<file path="config.mk">
export PLATFORM = asap7
export DESIGN_NAME = processador_snoop_param
export DESIGN_NICKNAME = d
export VERILOG_FILES = /design/src/rtl/processador_snoop_pkg.sv /design/src/rtl/processador_snoop_param_cache_linhas.sv /design/src/rtl/processador_snoop_param.sv
export SDC_FILE = /design/constraint.sdc
export NUM_CORES = 1
export LEC_CHECK = 0
export ABC_AREA = 1
export BUFFER_PORTS_ARGS = -buffer_cell BUFx2_ASAP7_75t_R
export CAP_MARGIN = 10
export CORE_MARGIN = 1.5
export CORE_UTILIZATION = 40
export CORNER = BC
export DETAILED_ROUTE_END_ITERATION = 10
export PLACE_DENSITY = 0.67
export SLEW_MARGIN = 20
export SYNTH_ARGS = -nofsm -noshare
export SYNTH_HDL_FRONTEND = slang
export SYNTH_HIERARCHICAL = 1
export SYNTH_MINIMUM_KEEP_SIZE = 0
export SYNTH_SLANG_ARGS = --single-unit
</file>
<file path="constraint.sdc">
# times in ps, capacitances in fF
create_clock -name clock -period 525 [get_ports clock]
set_clock_uncertainty 5 [all_clocks]
set_input_delay 105 -clock clock [delete_from_list [all_inputs] [get_ports clock]]
set_output_delay 105 -clock clock [all_outputs]
set_load 2 [all_outputs]
</file>
<file path="src/rtl/processador_snoop_pkg.sv">
// Shared codes for the snooping cache controller: bus messages, line states, FSM states, snoop rule.
// Exclusivo (MESI) exists only when MESI_EXCLUSIVE_EN is defined; otherwise the protocol is MSI.
package processador_snoop_pkg;

  localparam logic [1:0] MSG_INVALIDAR    = 2'b00;
  localparam logic [1:0] MSG_READ_MISS    = 2'b01;
  localparam logic [1:0] MSG_WRITE_MISS   = 2'b10;
  localparam logic [1:0] MSG_SEM_MENSAGEM = 2'b11;

  localparam logic [1:0] EST_INVALIDO      = 2'b00;
  localparam logic [1:0] EST_MODIFICADO    = 2'b01;
  localparam logic [1:0] EST_COMPARTILHADO = 2'b10;
`ifdef MESI_EXCLUSIVE_EN
  localparam logic [1:0] EST_EXCLUSIVO     = 2'b11;
`endif

  typedef enum logic [1:0] {
    S_IDLE   = 2'b00,
    S_LOOKUP = 2'b01,
    S_WRBACK = 2'b10,
    S_FILL   = 2'b11
  } fsm_t;

  typedef struct packed {
    logic [1:0] proximo;
    logic       wb;
  } snoop_t;

  // Reaction of a line that matched another node's bus message.
  function automatic snoop_t snoop_next(input logic [1:0] estado, input logic [1:0] msg);
    snoop_t r;
    r.proximo = estado;
    r.wb      = 1'b0;
    case (estado)
      EST_MODIFICADO: begin
        if (msg == MSG_READ_MISS) begin
          r.proximo = EST_COMPARTILHADO;
          r.wb      = 1'b1;
        end else if (msg == MSG_WRITE_MISS) begin
          r.proximo = EST_INVALIDO;
          r.wb      = 1'b1;
        end
      end
      EST_COMPARTILHADO: begin
        if (msg == MSG_WRITE_MISS || msg == MSG_INVALIDAR) r.proximo = EST_INVALIDO;
      end
`ifdef MESI_EXCLUSIVE_EN
      EST_EXCLUSIVO: begin
        if (msg == MSG_READ_MISS) r.proximo = EST_COMPARTILHADO;
        else if (msg == MSG_WRITE_MISS || msg == MSG_INVALIDAR) r.proximo = EST_INVALIDO;
      end
`endif
      default: ;
    endcase
    return r;
  endfunction

endpackage

</file>
<file path="src/rtl/processador_snoop_param_cache_linhas.sv">
// Direct-mapped line storage (state/tag/data) with one async read port and one write port.
// Reset clears every line to invalido with zero tag and data.
module cache_linhas
  import processador_snoop_pkg::*;
#(
  parameter int ADDR_W = 3,
  parameter int DATA_W = 3,
  parameter int LINES  = 4,
  parameter int IDX_W  = $clog2(LINES)
) (
  input  logic              clock,
  input  logic              reset,
  input  logic [IDX_W-1:0]  rd_idx,
  output logic [1:0]        rd_estado,
  output logic [ADDR_W-1:0] rd_tag,
  output logic [DATA_W-1:0] rd_dado,
  input  logic              we,
  input  logic [IDX_W-1:0]  wr_idx,
  input  logic [1:0]        wr_estado,
  input  logic [ADDR_W-1:0] wr_tag,
  input  logic [DATA_W-1:0] wr_dado
);

  logic [1:0]        estado_q [LINES];
  logic [ADDR_W-1:0] tag_q    [LINES];
  logic [DATA_W-1:0] dado_q   [LINES];

  always_ff @(posedge clock or posedge reset) begin
    if (reset) begin
      for (int i = 0; i < LINES; i++) begin
        estado_q[i] <= EST_INVALIDO;
        tag_q[i]    <= '0;
        dado_q[i]   <= '0;
      end
    end else if (we) begin
      estado_q[wr_idx] <= wr_estado;
      tag_q[wr_idx]    <= wr_tag;
      dado_q[wr_idx]   <= wr_dado;
    end
  end

  assign rd_estado = estado_q[rd_idx];
  assign rd_tag    = tag_q[rd_idx];
  assign rd_dado   = dado_q[rd_idx];

endmodule

</file>
<file path="src/rtl/processador_snoop_param.sv">
// Snooping cache node: owner instrs hit/miss with write-back and fill, other nodes' instrs are snooped.
// Build option MESI_EXCLUSIVE_EN adds the compartilhado_bus input and the exclusivo line state.
//   state    | meaning
//   S_IDLE   | ready for an instr
//   S_LOOKUP | line read, hit/miss resolved, message or snoop applied
//   S_WRBACK | modificado victim written back
//   S_FILL   | memory read pending until mem_ack
module processador_snoop_param
  import processador_snoop_pkg::*;
#(
  parameter int PROC_ID_W = 2,
  parameter int ADDR_W    = 3,
  parameter int DATA_W    = 3,
  parameter int LINES     = 4
) (
  input  logic                                  clock,
  input  logic                                  reset,
  input  logic [PROC_ID_W-1:0]                  id_processador,
  input  logic                                  instr_valid,
  input  logic [PROC_ID_W+1+ADDR_W+DATA_W-1:0]  instr,
  output logic                                  instr_ready,
  input  logic [1:0]                            entradaMaquina,
  output logic [1:0]                            saidaMaquina,
  output logic                                  WB,
  output logic [ADDR_W-1:0]                     enderecoWB,
  output logic [DATA_W-1:0]                     dadoWB,
  output logic                                  read,
  output logic [ADDR_W-1:0]                     enderecoMem,
  input  logic [DATA_W-1:0]                     dadoMem,
  input  logic                                  mem_ack,
`ifdef MESI_EXCLUSIVE_EN
  input  logic                                  compartilhado_bus,
`endif
  output logic [DATA_W-1:0]                     out,
  output logic                                  out_valid
);

  localparam int IDX_W = $clog2(LINES);

  fsm_t              state_q, state_d;
  logic              pronto_q;
  logic              dono_q;
  logic              wr_q;
  logic [ADDR_W-1:0] addr_q;
  logic [DATA_W-1:0] wdata_q;
  logic [1:0]        msg_q;
  logic [DATA_W-1:0] out_q, out_d;
  logic              out_valid_q, out_valid_d;

  logic [PROC_ID_W-1:0] instr_owner;
  logic                 instr_wr;
  logic [ADDR_W-1:0]    instr_addr;
  logic [DATA_W-1:0]    instr_wdata;

  logic [IDX_W-1:0]  idx;
  logic [1:0]        rd_estado;
  logic [ADDR_W-1:0] rd_tag;
  logic [DATA_W-1:0] rd_dado;
  logic              we;
  logic [1:0]        wr_estado;
  logic [ADDR_W-1:0] wr_tag;
  logic [DATA_W-1:0] wr_dado;

  logic              aceita;
  logic              hit;
  snoop_t            snoop;
  logic [1:0]        estado_fill;
  logic [1:0]        saida_d;
  logic              wb_d;
  logic              read_d;

  assign {instr_owner, instr_wr, instr_addr, instr_wdata} = instr;

  assign instr_ready = pronto_q && (state_q == S_IDLE);
  assign aceita      = instr_valid && instr_ready;
  assign idx         = addr_q[IDX_W-1:0];
  assign hit         = (rd_estado != EST_INVALIDO) && (rd_tag == addr_q);
  assign snoop       = snoop_next(rd_estado, msg_q);

`ifdef MESI_EXCLUSIVE_EN
  assign estado_fill = compartilhado_bus ? EST_COMPARTILHADO : EST_EXCLUSIVO;
`else
  assign estado_fill = EST_COMPARTILHADO;
`endif

  cache_linhas #(
    .ADDR_W (ADDR_W),
    .DATA_W (DATA_W),
    .LINES  (LINES),
    .IDX_W  (IDX_W)
  ) u_linhas (
    .clock     (clock),
    .reset     (reset),
    .rd_idx    (idx),
    .rd_estado (rd_estado),
    .rd_tag    (rd_tag),
    .rd_dado   (rd_dado),
    .we        (we),
    .wr_idx    (idx),
    .wr_estado (wr_estado),
    .wr_tag    (wr_tag),
    .wr_dado   (wr_dado)
  );

  // pronto_q keeps instr_ready low while reset is held.
  always_ff @(posedge clock or posedge reset) begin
    if (reset) begin
      state_q     <= S_IDLE;
      pronto_q    <= 1'b0;
      dono_q      <= 1'b0;
      wr_q        <= 1'b0;
      addr_q      <= '0;
      wdata_q     <= '0;
      msg_q       <= MSG_SEM_MENSAGEM;
      out_q       <= '0;
      out_valid_q <= 1'b0;
    end else begin
      state_q     <= state_d;
      pronto_q    <= 1'b1;
      out_q       <= out_d;
      out_valid_q <= out_valid_d;
      if (aceita) begin
        dono_q  <= (instr_owner == id_processador);
        wr_q    <= instr_wr;
        addr_q  <= instr_addr;
        wdata_q <= instr_wdata;
        msg_q   <= entradaMaquina;
      end
    end
  end

  always_comb begin
    state_d     = state_q;
    saida_d     = MSG_SEM_MENSAGEM;
    wb_d        = 1'b0;
    read_d      = 1'b0;
    we          = 1'b0;
    wr_estado   = rd_estado;
    wr_tag      = rd_tag;
    wr_dado     = rd_dado;
    out_d       = '0;
    out_valid_d = 1'b0;
    case (state_q)
      S_IDLE: begin
        if (aceita) state_d = S_LOOKUP;
      end
      S_LOOKUP: begin
        state_d = S_IDLE;
        if (dono_q && !wr_q) begin
          if (hit) begin
            out_d       = rd_dado;
            out_valid_d = 1'b1;
          end else begin
            saida_d = MSG_READ_MISS;
            state_d = (rd_estado == EST_MODIFICADO) ? S_WRBACK : S_FILL;
          end
        end else if (dono_q) begin
          if (hit) begin
            we        = 1'b1;
            wr_dado   = wdata_q;
            wr_estado = EST_MODIFICADO;
            if (rd_estado == EST_COMPARTILHADO) saida_d = MSG_INVALIDAR;
          end else begin
            saida_d = MSG_WRITE_MISS;
            if (rd_estado == EST_MODIFICADO) begin
              state_d = S_WRBACK;
            end else begin
              we        = 1'b1;
              wr_tag    = addr_q;
              wr_dado   = wdata_q;
              wr_estado = EST_MODIFICADO;
            end
          end
        end else if (hit) begin
          // Snooped write-back is issued here; the victim is the matching line itself.
          we        = 1'b1;
          wr_estado = snoop.proximo;
          wb_d      = snoop.wb;
        end
      end
      S_WRBACK: begin
        wb_d = 1'b1;
        if (wr_q) begin
          we        = 1'b1;
          wr_tag    = addr_q;
          wr_dado   = wdata_q;
          wr_estado = EST_MODIFICADO;
          state_d   = S_IDLE;
        end else begin
          state_d = S_FILL;
        end
      end
      S_FILL: begin
        read_d = 1'b1;
        if (mem_ack) begin
          we          = 1'b1;
          wr_tag      = addr_q;
          wr_dado     = dadoMem;
          wr_estado   = estado_fill;
          out_d       = dadoMem;
          out_valid_d = 1'b1;
          state_d     = S_IDLE;
        end
      end
      default: state_d = S_IDLE;
    endcase
  end

  assign saidaMaquina = saida_d;
  assign WB           = wb_d;
  assign enderecoWB   = wb_d ? rd_tag : '0;
  assign dadoWB       = wb_d ? rd_dado : '0;
  assign read         = read_d;
  assign enderecoMem  = read_d ? addr_q : '0;
  assign out          = out_q;
  assign out_valid    = out_valid_q;

endmodule

</file>
Yosys cells after proc, flatten, opt, wreduce, memory -nomap -nowiden
Cells that the tools add are included.
{"block": "word_totals", "ff_bits": 49, "latch_bits": 0, "mem_bits_rw": 0, "rom_bits": 0, "in_bits": 20, "elab_cells": 127, "mem_count": 0}
{"block": "op_classes", "addsub": 0, "mul": 0, "div": 0, "n_lt_le_gt_ge": 2, "n_eq_ne": 11, "shift": 0, "n_mux": 81, "n_bitwise": 1, "n_reduce_logical": 11}
{"operator": "$mux 3", "n": 25}
{"operator": "$mux 2", "n": 25}
{"operator": "$bwmux 12", "n": 2}
{"operator": "$pmux 3 s3", "n": 2}
{"operator": "$mux 1", "n": 14}
{"operator": "$bmux 3 s2", "n": 2}
{"operator": "$bwmux 8", "n": 1}
{"operator": "$eq 2x2->1 const B", "n": 4}
{"operator": "$pmux 2 s4", "n": 1}
{"operator": "$demux 3 s2", "n": 1}
{"operator": "$eq 2x1->1 const B", "n": 3}
{"operator": "$pmux 2 s3", "n": 1}
{"operator": "$pmux 3 s2", "n": 1}
{"operator": "$logic_and 1x1->1", "n": 5}
{"operator": "$bmux 2 s2", "n": 1}
{"operator": "$demux 2 s2", "n": 1}
{"operator": "$logic_not 2->1", "n": 2}
{"operator": "$ne 2x2->1 const B", "n": 2}
{"operator": "$pmux 1 s2", "n": 2}
{"operator": "$pmux 2 s2", "n": 1}
{"operator": "$eq 3x3->1", "n": 1}
{"operator": "$ge 3x3->1 const B", "n": 1}
{"operator": "$lt 3x1->1 const B", "n": 1}
{"operator": "$not 2->3", "n": 1}
{"operator": "other kinds (6)", "n": 6}

Longest topological paths before layout
Gate-level depths: netlist of run 1.
{"block": "logic_depth", "word_depth": 12, "depth_mapped": 19, "ltp_nobuf": 16}

Hierarchy
The synthesis of run 1 kept the hierarchy.
{"module": "cache_linhas", "n_inst": 1, "cells_each": 233, "area_per_inst_um2": 32.178, "seq_area_each_um2": 12.131}
{"module": "processador_snoop_param", "n_inst": 1, "cells_each": 178, "area_per_inst_um2": 21.374, "seq_area_each_um2": 6.444}

Worst setup path after synthesis of run 1
Ideal clock, no wire load.
{"block": "synth_path", "kind": "flip-flop to output port", "from": "register addr_q[0]", "to": "output saidaMaquina[1]", "arrival_time_ps": 278.8, "t_required_ps": 415.0, "setup_slack_ps": 136.2, "stages_incl_launch_ff": 16, "n_path_buf": 2, "path_cell_list": "DFFASRHQNx1 -> INVx1 -> BUFx6f -> INVx4 -> BUFx6f -> NOR2x1 -> NOR2x1 -> NOR2x1 -> XOR2x2 -> NAND2x2 -> NOR2x2 -> NAND2x2 -> NAND2x2 -> INVx2 -> NAND2x1 -> OA21x2"}
{"block": "synth_between", "elab_chain_cells": 10, "elab_cells_between_ends": 17, "classes_between": "eq/ne (2); mux (12); bitwise (1); reduce/logical (2)"}
{"item": "start, declared", "line": "processador_snoop_param.sv:44", "source": "logic [ADDR_W-1:0] addr_q;"}
{"item": "start signal, assigned", "line": "processador_snoop_param.sv:125", "source": "addr_q <= instr_addr;"}
{"item": "$not 2->3 (implied by the code) (*)", "line": "processador_snoop_param_cache_linhas.sv:43", "source": "assign rd_tag = tag_q[rd_idx];"}
{"item": "$bmux 3 s2 (*)", "line": "processador_snoop_param_cache_linhas.sv:43"}
{"item": "$mux 3 (implied by the code) (*) (2 in a row)", "line": "processador_snoop_param_cache_linhas.sv:43"}
{"item": "net rd_tag[1]", "line": "processador_snoop_param.sv:57", "source": "logic [ADDR_W-1:0] rd_tag;"}
{"item": "$eq 3x3->1 (*)", "line": "processador_snoop_param.sv:77", "source": "assign hit = (rd_estado != EST_INVALIDO) && (rd_tag == addr_q);"}
{"item": "$logic_and 1x1->1 (*)", "line": "processador_snoop_param.sv:77"}
{"item": "$mux 2", "line": "processador_snoop_param.sv:158", "source": "if (hit) begin"}
{"item": "$mux 2", "line": "processador_snoop_param.sv:157", "source": "end else if (dono_q) begin"}
{"item": "$mux 2 (*)", "line": "processador_snoop_param.sv:149", "source": "if (dono_q && !wr_q) begin"}
{"item": "$mux 2 (*)", "line": "processador_snoop_param.sv:143", "source": "case (state_q)"}
{"item": "end, declared", "line": "processador_snoop_param.sv:23", "source": "output logic [1:0] saidaMaquina,"}
The timed path passes the listed nets; every way through them passes the cells marked *. The select of a mux whose other input is x is not followed.

Final worst setup path of run 1
{"block": "layout_path", "from": "register addr_q[0]", "to": "output dadoWB[2]"}
{"block": "layout_between", "elab_chain_cells": 11, "elab_cells_between_ends": 20, "classes_between": "eq/ne (2); mux (15); bitwise (1); reduce/logical (2)"}
{"item": "$not 2->3 (implied by the code)", "line": "processador_snoop_param_cache_linhas.sv:43"}
{"item": "$bmux 3 s2", "line": "processador_snoop_param_cache_linhas.sv:43"}
{"item": "$mux 3 (implied by the code) (2 in a row)", "line": "processador_snoop_param_cache_linhas.sv:43"}
{"item": "net rd_tag[0]", "line": "processador_snoop_param.sv:57"}
{"item": "$eq 3x3->1", "line": "processador_snoop_param.sv:77"}
{"item": "$logic_and 1x1->1", "line": "processador_snoop_param.sv:77"}
{"item": "$mux 1", "line": "processador_snoop_param.sv:174", "source": "end else if (hit) begin"}
{"item": "$mux 1", "line": "processador_snoop_param.sv:157"}
{"item": "$mux 1", "line": "processador_snoop_param.sv:149"}
{"item": "$pmux 1 s2", "line": "processador_snoop_param.sv:143"}
{"item": "$mux 3", "line": "processador_snoop_param.sv:212", "source": "assign dadoWB = wb_d ? rd_dado : '0;"}
{"item": "end, declared", "line": "processador_snoop_param.sv:26", "source": "output logic [DATA_W-1:0] dadoWB,"}
The timed path passes the listed nets, and every way through them passes these cells. The select of a mux whose other input is x is not followed.

==> results of run 1 <==
[Yosys cell counts]
cell type	count
AND2x2	7
AND2x4	1
AND3x1	10
AND3x2	1
AO21x1	19
AO21x2	3
AO221x2	1
AO32x1	1
AOI21x1	8
AOI22x1	1
BUFx12f	1
BUFx2	1
BUFx3	2
BUFx4f	2
BUFx6f	8
DFFASRHQNx1	49
INVx1	74
INVx2	6
INVx3	2
INVx4	1
INVx5	1
NAND2x1	25
NAND2x2	17
NAND3x1	20
NOR2x1	50
NOR2x2	7
OA21x2	8
OAI21x1	76
OR3x1	1
TIEHIx1	2
XNOR2x2	2
XOR2x2	4
[how the worst max path moves through the flow]
stage,from,slack (ps),to,cells past startpoint
after floorplan,addr_q[0],136,saidaMaquina[1],15
final,addr_q[0],49,dadoWB[2],12
after global placement,addr_q[0],107,dadoWB[0],12
after global routing,addr_q[0],34,dadoWB[2],12
after CTS,addr_q[0],49,dadoWB[2],12
after detailed placement,addr_q[0],100,dadoWB[2],12
[registers in the layout, summed over array words and instances, names as in the netlist]
| signal | cells |
|---|---|
| addr_q | 3 |
| dono_q | 1 |
| msg_q | 2 |
| out | 3 |
| out_valid | 1 |
| pronto_q | 1 |
| state_q | 2 |
| u_linhas/dado_q | 12 |
| u_linhas/estado_q | 8 |
| u_linhas/tag_q | 12 |
| wdata_q | 3 |
| wr_q | 1 |
[cell families (layout without fill, tap and decap cells)]
kind of cell / count (synthesis) / in the layout / synth area share (%)
other cells: 2 / 50 / 0.163
simple gates: 139 / 139 / 28.2
buf+inv: 98 / 131 / 10.9
flops: 49 / 49 / 34.7
xor+xnor: 6 / 6 / 1.80
compound gates: 117 / 117 / 24.3
[critical path: stages (launching register included)]
cell	delay, ps
DFFASRHQNx1	47
INVx1	45
INVx4	31
NOR2x1	15
NOR2x1	13
NOR2x1	16
XOR2x2	33
NAND2x2	8
NOR2x2	18
NAND2x1	11
OR3x1	47
AOI21x1	15
BUFx2	18
[area by class of cell]
cell class | instances | area, sq um
timing repair buffer | 39 | 2.93
multi-input combinational | 262 | 29.1
clock buffer | 6 | 0.685
sequential | 49 | 18.6
inverter | 84 | 3.92
tie | 50 | 2.19
fill | 652 | 71.1
tap | 84 | 2.45
clock inverter | 2 | 0.160
[per-stage QoR]
step           hold WS [ps]  instance area [sq um]  worst slack [ps]  instances  total power [mW]
5_1_grt                46.8                   60.0              34.0        576              1.09
3_5_place_dp           43.4                   59.1               100        568             0.968
6_report               45.4                   60.0              48.8        576              1.05
3_3_place_gp           44.3                   59.1               107        568             0.963
2_1_floorplan          41.6                   55.7               136        459             0.921
4_1_cts                44.5                   60.0              48.6        576              1.05
[where the power goes]
| part | leakage [nW] | total, mW | switching, mW | internal (mW) |
|---|---|---|---|---|
| sequential | 5.28 | 0.249 | 0.0521 | 0.197 |
| clock | 0.647 | 0.0821 | 0.0483 | 0.0338 |
| combinational | 22.8 | 0.716 | 0.498 | 0.218 |
[metal layers]
| layer | up-vias | part of all wire, % | GRT usage (%) |
|---|---|---|---|
| M7 | - | 0 | 0 |
| M6 | 0 | 0 | 0 |
| M5 | 0 | 1.6 | 1.22 |
| M4 | 20 | 7.7 | 1.82 |
| M3 | 174 | 51 | 12.5 |
| M2 | 2014 | 40 | 14.3 |
| M1 | 1396 | - | - |
==> flow_metrics.py, run 1 <==
metrics = {
    "run_status": {
        "outcome": "finished, final reports clean",
    },
    "die": {
        "start_util_pct": 40.9,
        "row_count": 42,
        "dieArea_sq_um": 212,
        "fp.dieW_um": 14.6,
        "io_pins": 38,
        "die_height_um": 14.6,
        "core_sq_um": 131,
    },
    "flow_run": {
        "cap_violations": 0,
    },
    "layout": {
        "syn_to_final_growth_pct": 12.0,
        "diodes": 0,
        "fin_util_pct": 45.8,
        "layout_common_cells": "OAI21x1 (76), INVx1 (74), NOR2x1 (50), TIEHIx1 (50), DFFASRHQNx1 (49)",
        "drive_above_1_share_pct": 22.0,
        "fin_nets": 511,
        "final_common_cell": "OAI21x1",
    },
    "sta": {
        "maxSlewViolCount": 0,
        "timing.fmax_mhz": 2100,
        "hold_viol": 0,
        "fin_crit_sh_pct": 90.7,
        "period_needed_ps": 476,
        "relSlewSlack_pct": 35.9,
        "final-setup-viol-count": 0,
        "fin_tns_setup_ps": 0,
        "worst_pin_slew_ps": 205,
        "rsz0062_at_grt": "false",
    },
    "route": {
        "wl_um": 1030,
        "drt_pass1_iterations": 3,
        "m2_length_um": 413,
        "drc": 0,
        "routedWlPerCell_um": 1.79,
        "wl_m4_um": 79,
        "via_count": 3604,
        "routed_via_density": 6.26,
        "wl_m3_um": 522,
        "drt_iter0_drc": 40,
        "ant_nets": 0,
    },
    "worst_setup_path": {
        "path_max_fanout": 16,
        "reg2reg_slack_ps": 117,
        "worstRegToRegCells": 16,
        "arrival_ps": 366,
        "worst_setup_path_end_kind": "primary output",
        "required_ps": 415,
        "crit_type": "flip-flop to primary output",
        "reg2reg_from": "addr_q[0]",
        "rr_endpoint": "u_linhas/tag_q[6]",
        "startpoint_type": "flip-flop",
    },
    "grt": {
        "grt_first_pass_wirelength_um": 1720,
        "globalRoute.totalOverflow": 0,
        "grt_pass1_vias": 3402,
        "grt_max_degree": 38,
        "grtUsageTotal_pct": 6.16,
    },
    "placed_design": {
        "dp_hpwl_um": 793,
        "io_buffer_count": 37,
        "place_congestion": 0.539,
    },
    "power_and_ir_drop": {
        "peakVddDrop_uv": 4970,
        "p_per_area_nw_per_um2": 17500,
        "p_leak_nw": 28.7,
    },
    "clock_network": {
        "postCtsSetupBuffers": 0,
        "htreeDepth": 2,
        "cts.hold.buffers_added": 0,
        "cts_sinks": 49,
        "insertion_delay_ps": 44,
        "tritoncts": "done",
        "cts_buffers": 5,
        "post_cts_resized": 0,
        "cts.path.max_buffers": 2,
        "clkTransAtPathRegs_ps": 21,
        "cts_root_buf": "BUFx4",
    },
    "worst_hold_path": {
        "hold_depth": 3,
        "holdCritPathClass": "flip-flop to flip-flop",
        "holdPathEnd": "u_linhas/dado_q[10]",
        "hold_start": "u_linhas/dado_q[10]",
    },
    "synthesis": {
        "synth_warnings": 33,
        "ys_seq_elements": 49,
        "syn_area_sq_um": 53.6,
        "synth_area_leaders": "DFFASRHQNx1 (35%), OAI21x1 (17%), NOR2x1 (8.2%), INVx1 (6.0%), NAND3x1 (6.0%)",
        "synth_top_cell_by_area": "DFFASRHQNx1",
        "yosysSeqAreaShare_pct": 34.7,
        "synth_cell_types": 32,
        "syn_avg_cell_area_sq_um": 0.130,
        "synth_top_area_share_pct": 34.7,
        "syn_inst": 411,
    },
}
Note: power is estimated with default switching activity, not from simulation.
==> run 2: changes to the inputs <==
--- a/config.mk
+++ b/config.mk
@@ -9,10 +9,10 @@
 export BUFFER_PORTS_ARGS = -buffer_cell BUFx2_ASAP7_75t_R
 export CAP_MARGIN = 10
 export CORE_MARGIN = 1.5
-export CORE_UTILIZATION = 40
+export CORE_UTILIZATION = 47
 export CORNER = BC
 export DETAILED_ROUTE_END_ITERATION = 10
-export PLACE_DENSITY = 0.67
+export PLACE_DENSITY = 0.77
 export SLEW_MARGIN = 20
 export SYNTH_ARGS = -nofsm -noshare
 export SYNTH_HDL_FRONTEND = slang
==> flow_metrics.py, run 2 (synthesis gave the netlist of run 1 again) <==
metrics = {
    "run_status": {
        "outcome": "finished, final reports clean",
    },
    "layout": {
        "nFillCells": 592,
        "final_common_cell": "OAI21x1",
        "fin_nets": 511,
        "fin_util_pct": 53.4,
        "top_regs": "u_linhas/dado_q x12, u_linhas/tag_q x12, u_linhas/estado_q x8",
        "multi_input_area_sq_um": 29.1,
        "diodes": 0,
        "layout_common_cells": "OAI21x1 (76), INVx1 (74), NOR2x1 (50), TIEHIx1 (50), DFFASRHQNx1 (49)",
        "seqCellArea_sq_um": 18.6,
        "drive_above_1_share_pct": 22.0,
        "fin_cells": 570,
        "syn_to_final_growth_pct": 11.7,
    },
    "die": {
        "io_pins": 38,
        "row_count": 39,
        "fp.dieW_um": 13.7,
        "die_height_um": 13.7,
        "dieArea_sq_um": 187,
        "core_sq_um": 112,
        "start_util_pct": 47.8,
    },
    "clock_network": {
        "cts_buffers": 5,
        "clkTransAtPathRegs_ps": 21,
        "post_cts_resized": 0,
        "insertion_delay_ps": 44,
        "cts.path.max_buffers": 2,
        "tritoncts": "done",
        "cts_sinks": 49,
        "cts_root_buf": "BUFx4",
        "cts.hold.buffers_added": 0,
        "htreeDepth": 2,
        "postCtsSetupBuffers": 0,
    },
    "placed_design": {
        "io_buffer_count": 37,
        "numPlacedInstances": 562,
        "dp_hpwl_um": 796,
        "place_congestion": 0.556,
    },
    "grt": {
        "grtUsagem3_pct": 14.9,
        "m2_usage_pct": 16.0,
        "use_m4_pct": 2.13,
        "grt_pass1_vias": 3467,
        "top_usage_layer": "M2",
        "grtUsageTotal_pct": 7.12,
        "grt_first_pass_wirelength_um": 1710,
        "globalRoute.totalOverflow": 0,
        "grt_max_degree": 38,
    },
    "power_and_ir_drop": {
        "p_leak_nw": 28.8,
        "finalPower_mw": 1.05,
        "peakVddDrop_uv": 4750,
        "p_per_area_nw_per_um2": 17500,
    },
    "sta": {
        "rsz0062_at_grt": "false",
        "fin_crit_sh_pct": 86.2,
        "final-setup-viol-count": 0,
        "maxSlewViolCount": 0,
        "fin_tns_setup_ps": 0,
        "relSlewSlack_pct": 35.2,
        "timing.fmax_mhz": 2210,
        "period_needed_ps": 452,
        "hold_slack_ps": 43.1,
        "hold_viol": 0,
        "worst_pin_slew_ps": 207,
    },
    "route": {
        "wl_um": 1030,
        "via_count": 3610,
        "routedWlPerCell_um": 1.81,
        "drc": 0,
        "routed_via_density": 6.33,
        "drt_pass1_iterations": 3,
        "ant_nets": 0,
        "drt_iter0_drc": 124,
    },
    "worst_setup_path": {
        "required_ps": 415,
        "arrival_ps": 342,
        "crit_type": "flip-flop to primary output",
        "worstRegToRegCells": 16,
        "worst_setup_path_end_kind": "primary output",
        "startpoint_type": "flip-flop",
        "path_max_fanout": 37,
    },
    "flow_run": {
        "cap_violations": 0,
    },
    "worst_hold_path": {
        "hold_depth": 3,
        "holdCritPathClass": "flip-flop to flip-flop",
    },
}
==> run 2: worst paths after layout <==
kind,start,to,slack (ps)
setup reg to reg,addr_q[1],u_linhas/dado_q[7],134
setup / recovery,addr_q[1],enderecoWB[0],73
min in group asynchronous,reset,out[1],78
max in group asynchronous,reset,u_linhas/tag_q[7],375
hold reg to reg,u_linhas/estado_q[5],u_linhas/estado_q[5],43
hold / removal,u_linhas/estado_q[5],u_linhas/estado_q[5],43
==> run 2: layer usage <==
metal / wire length (um) / part of all wire, % / vias to the layer above
M6: 0 / 0 / 0
M5: 17 / 1.7 / 0
M7: 0 / 0 / -
M1: - / - / 1396
M3: 541 / 53 / 164
M4: 86 / 8.4 / 20
M2: 383 / 37 / 2030
==> run 2: where the power goes <==
group / leakage (nW) / switching [mW] / internal (mW)
Clock: 0.625 / 0.0460 / 0.0350
Sequential: 5.28 / 0.0500 / 0.197
Combinational: 22.9 / 0.500 / 0.219
Total: 28.8 / 0.596 / 0.452
==> run 2: critical path, stage by stage, from the launching register on <==
cell and delay [ps]:
DFFASRHQNx1 46, INVx1 16, BUFx6f 35, OAI21x1 17
NOR2x1 11, NOR2x1 16, XOR2x2 34, NAND2x2 9
NOR2x2 18, NAND2x1 11, OR3x1 45, AOI21x1 16
BUFx2 18
==> run 2: area by class of cell <==
class	count	area share (%)
inverter	84	6.55
clock buffer	7	1.27
multi-input combinational	262	48.6
sequential	49	31.0
timing repair buffer	39	5.00
clock inverter	1	0.122
tie	50	3.65
tap	78	3.80
==> run 2: stage by stage <==
step / instance area (sq um) / setup WS (ps)
2_1_floorplan: 55.7 / 136
3_3_place_gp: 59.0 / 131
3_5_place_dp: 59.0 / 123
4_1_cts: 59.8 / 72.2
5_1_grt: 59.8 / 61.2
6_report: 59.8 / 72.6
==> run 3: changes to the inputs <==
--- a/config.mk
+++ b/config.mk
@@ -12,7 +12,7 @@
 export CORE_UTILIZATION = 47
 export CORNER = BC
 export DETAILED_ROUTE_END_ITERATION = 10
-export PLACE_DENSITY = 0.77
+export PLACE_DENSITY = 0.73
 export SLEW_MARGIN = 20
 export SYNTH_ARGS = -nofsm -noshare
 export SYNTH_HDL_FRONTEND = slang
==> flow_metrics.py, run 3 (synthesis gave the netlist of run 1 again) <==
metrics = {
    "sta": {
        "hold_slack_ps": 42.9,
        "period_needed_ps": 464,
        "maxSlewViolCount": 0,
        "worst_pin_slew_ps": 206,
        "hold_viol": 0,
        "fin_crit_sh_pct": 88.4,
        "fin_tns_setup_ps": 0,
        "final-setup-viol-count": 0,
        "timing.fmax_mhz": 2150,
        "relSlewSlack_pct": 35.8,
        "rsz0062_at_grt": "false",
    },
    "route": {
        "wl_m3_um": 511,
        "ant_nets": 0,
        "m2_length_um": 382,
        "wl_um": 999,
        "wl_m4_um": 88,
        "drt_iter0_drc": 93,
        "routedWlPerCell_um": 1.75,
        "via_count": 3599,
        "drc": 0,
        "drt_pass1_iterations": 5,
        "routed_via_density": 6.31,
    },
    "worst_setup_path": {
        "worst_setup_path_end_kind": "primary output",
        "path_max_fanout": 37,
        "critPathMaxStageDelay_ps": 46,
        "worstPathCellList": "INVx1 > BUFx6f > OAI21x1 > NOR2x1 > NOR2x1 > XOR2x2 > NAND2x2 > NOR2x2 > NAND2x1 > OR3x1 > AOI21x1 > BUFx2",
        "timing.critical_path.max_delay_family": "simple AND/OR/NAND/NOR gates",
        "required_ps": 415,
        "arrival_ps": 354,
        "cp_common_cell": "NOR2x1",
        "crit_type": "flip-flop to primary output",
        "critPathBufInv": 3,
        "startpoint_type": "flip-flop",
        "cp_slowest_cell": "DFFASRHQNx1",
    },
    "die": {
        "start_util_pct": 47.8,
        "die_height_um": 13.7,
        "core_sq_um": 112,
        "io_pins": 38,
        "dieArea_sq_um": 187,
        "fp.dieW_um": 13.7,
        "row_count": 39,
    },
    "clock_network": {
        "cts.path.max_buffers": 2,
        "cts_buffers": 5,
        "clkTransAtPathRegs_ps": 20,
        "post_cts_resized": 0,
        "cts.hold.buffers_added": 0,
        "cts_sinks": 49,
        "insertion_delay_ps": 44,
        "htreeDepth": 2,
        "postCtsSetupBuffers": 0,
        "tritoncts": "done",
        "cts_root_buf": "BUFx4",
    },
    "layout": {
        "fin_nets": 511,
        "layout_common_cells": "OAI21x1 (76), INVx1 (74), NOR2x1 (50), TIEHIx1 (50), DFFASRHQNx1 (49)",
        "drive_above_1_share_pct": 22.0,
        "top_regs": "u_linhas/dado_q x12, u_linhas/tag_q x12, u_linhas/estado_q x8",
        "final_common_cell": "OAI21x1",
        "diodes": 0,
        "fin_util_pct": 53.4,
        "syn_to_final_growth_pct": 11.7,
        "final_cell_area_sq_um": 59.8,
    },
    "power_and_ir_drop": {
        "p_leak_nw": 28.8,
        "peakVddDrop_uv": 4940,
        "p_per_area_nw_per_um2": 17500,
    },
    "placed_design": {
        "place_congestion": 0.543,
        "placed_area_sq_um": 58.9,
        "dp_hpwl_um": 774,
        "io_buffer_count": 37,
    },
    "grt": {
        "grtUsageTotal_pct": 6.94,
        "globalRoute.totalOverflow": 0,
        "grt_pass1_vias": 3398,
        "grt_first_pass_wirelength_um": 1660,
        "grt_max_degree": 38,
    },
    "run_status": {
        "outcome": "finished, final reports clean",
    },
    "flow_run": {
        "cap_violations": 0,
    },
    "worst_hold_path": {
        "holdCritPathClass": "flip-flop to flip-flop",
    },
}
## run 3: stage by stage
step | std cells | worst slack (ps) | power (mW)
floorplan | 459 | 136 | 0.921
finish | 570 | 60.6 | 1.05
global placement | 562 | 130 | 0.960
CTS | 570 | 72.6 | 1.05
detailed placement | 562 | 123 | 0.966
global route | 570 | 51.0 | 1.09
## run 3: power by group
group	switching [mW]	leakage [nW]	internal, mW
Sequential	0.0490	5.28	0.197
Combinational	0.496	22.8	0.219
Clock	0.0474	0.707	0.0379
## run 3: final timing paths
kind | endpoint | startpoint | depth (start not counted) | slack [ps]
worst min-delay path | u_linhas/tag_q[2] | u_linhas/tag_q[2] | 3 | 43
worst max register to register | u_linhas/estado_q[0] | addr_q[1] | 16 | 118
min in group asynchronous | out[0] | reset | 2 | 79
max in group asynchronous | u_linhas/tag_q[5] | reset | 2 | 375
worst min register to register | u_linhas/tag_q[2] | u_linhas/tag_q[2] | 3 | 43
worst max-delay path | enderecoWB[1] | addr_q[1] | 12 | 61
## run 3: worst reg2reg max path, stage delays in order, from the launching register on
cell and delay [ps]:
DFFASRHQNx1 46, INVx1 16, BUFx6f 27, OAI21x1 44
NOR2x1 11, NOR2x1 17, XOR2x2 33, NAND2x2 9
NOR2x2 18, NAND2x2 15, NAND2x2 17, NOR2x1 12
OAI21x1 26, NAND2x2 29, INVx3 33, NAND2x2 21
OAI21x1 16
## run 3: layout make-up
class / instances / area (sq um)
Fill cell: 621 / 52.2
Inverter: 84 / 3.92
Tap cell: 78 / 2.27
Clock buffer: 6 / 0.744
Tie cell: 50 / 2.19
Sequential cell: 49 / 18.6
Clock inverter: 2 / 0.146
Timing Repair Buffer: 39 / 2.93
Multi-Input combinational cell: 262 / 29.1
## run 3: metal layers
metal  GRT usage, %  part of all wire [%]  vias up
M7                0                     0        -
M6                0                     0        0
M5             1.53                   1.7        0
M4             2.35                   8.8       19
M3             14.5                    51      177
M2             15.4                    38     2007
M1                -                     -     1396
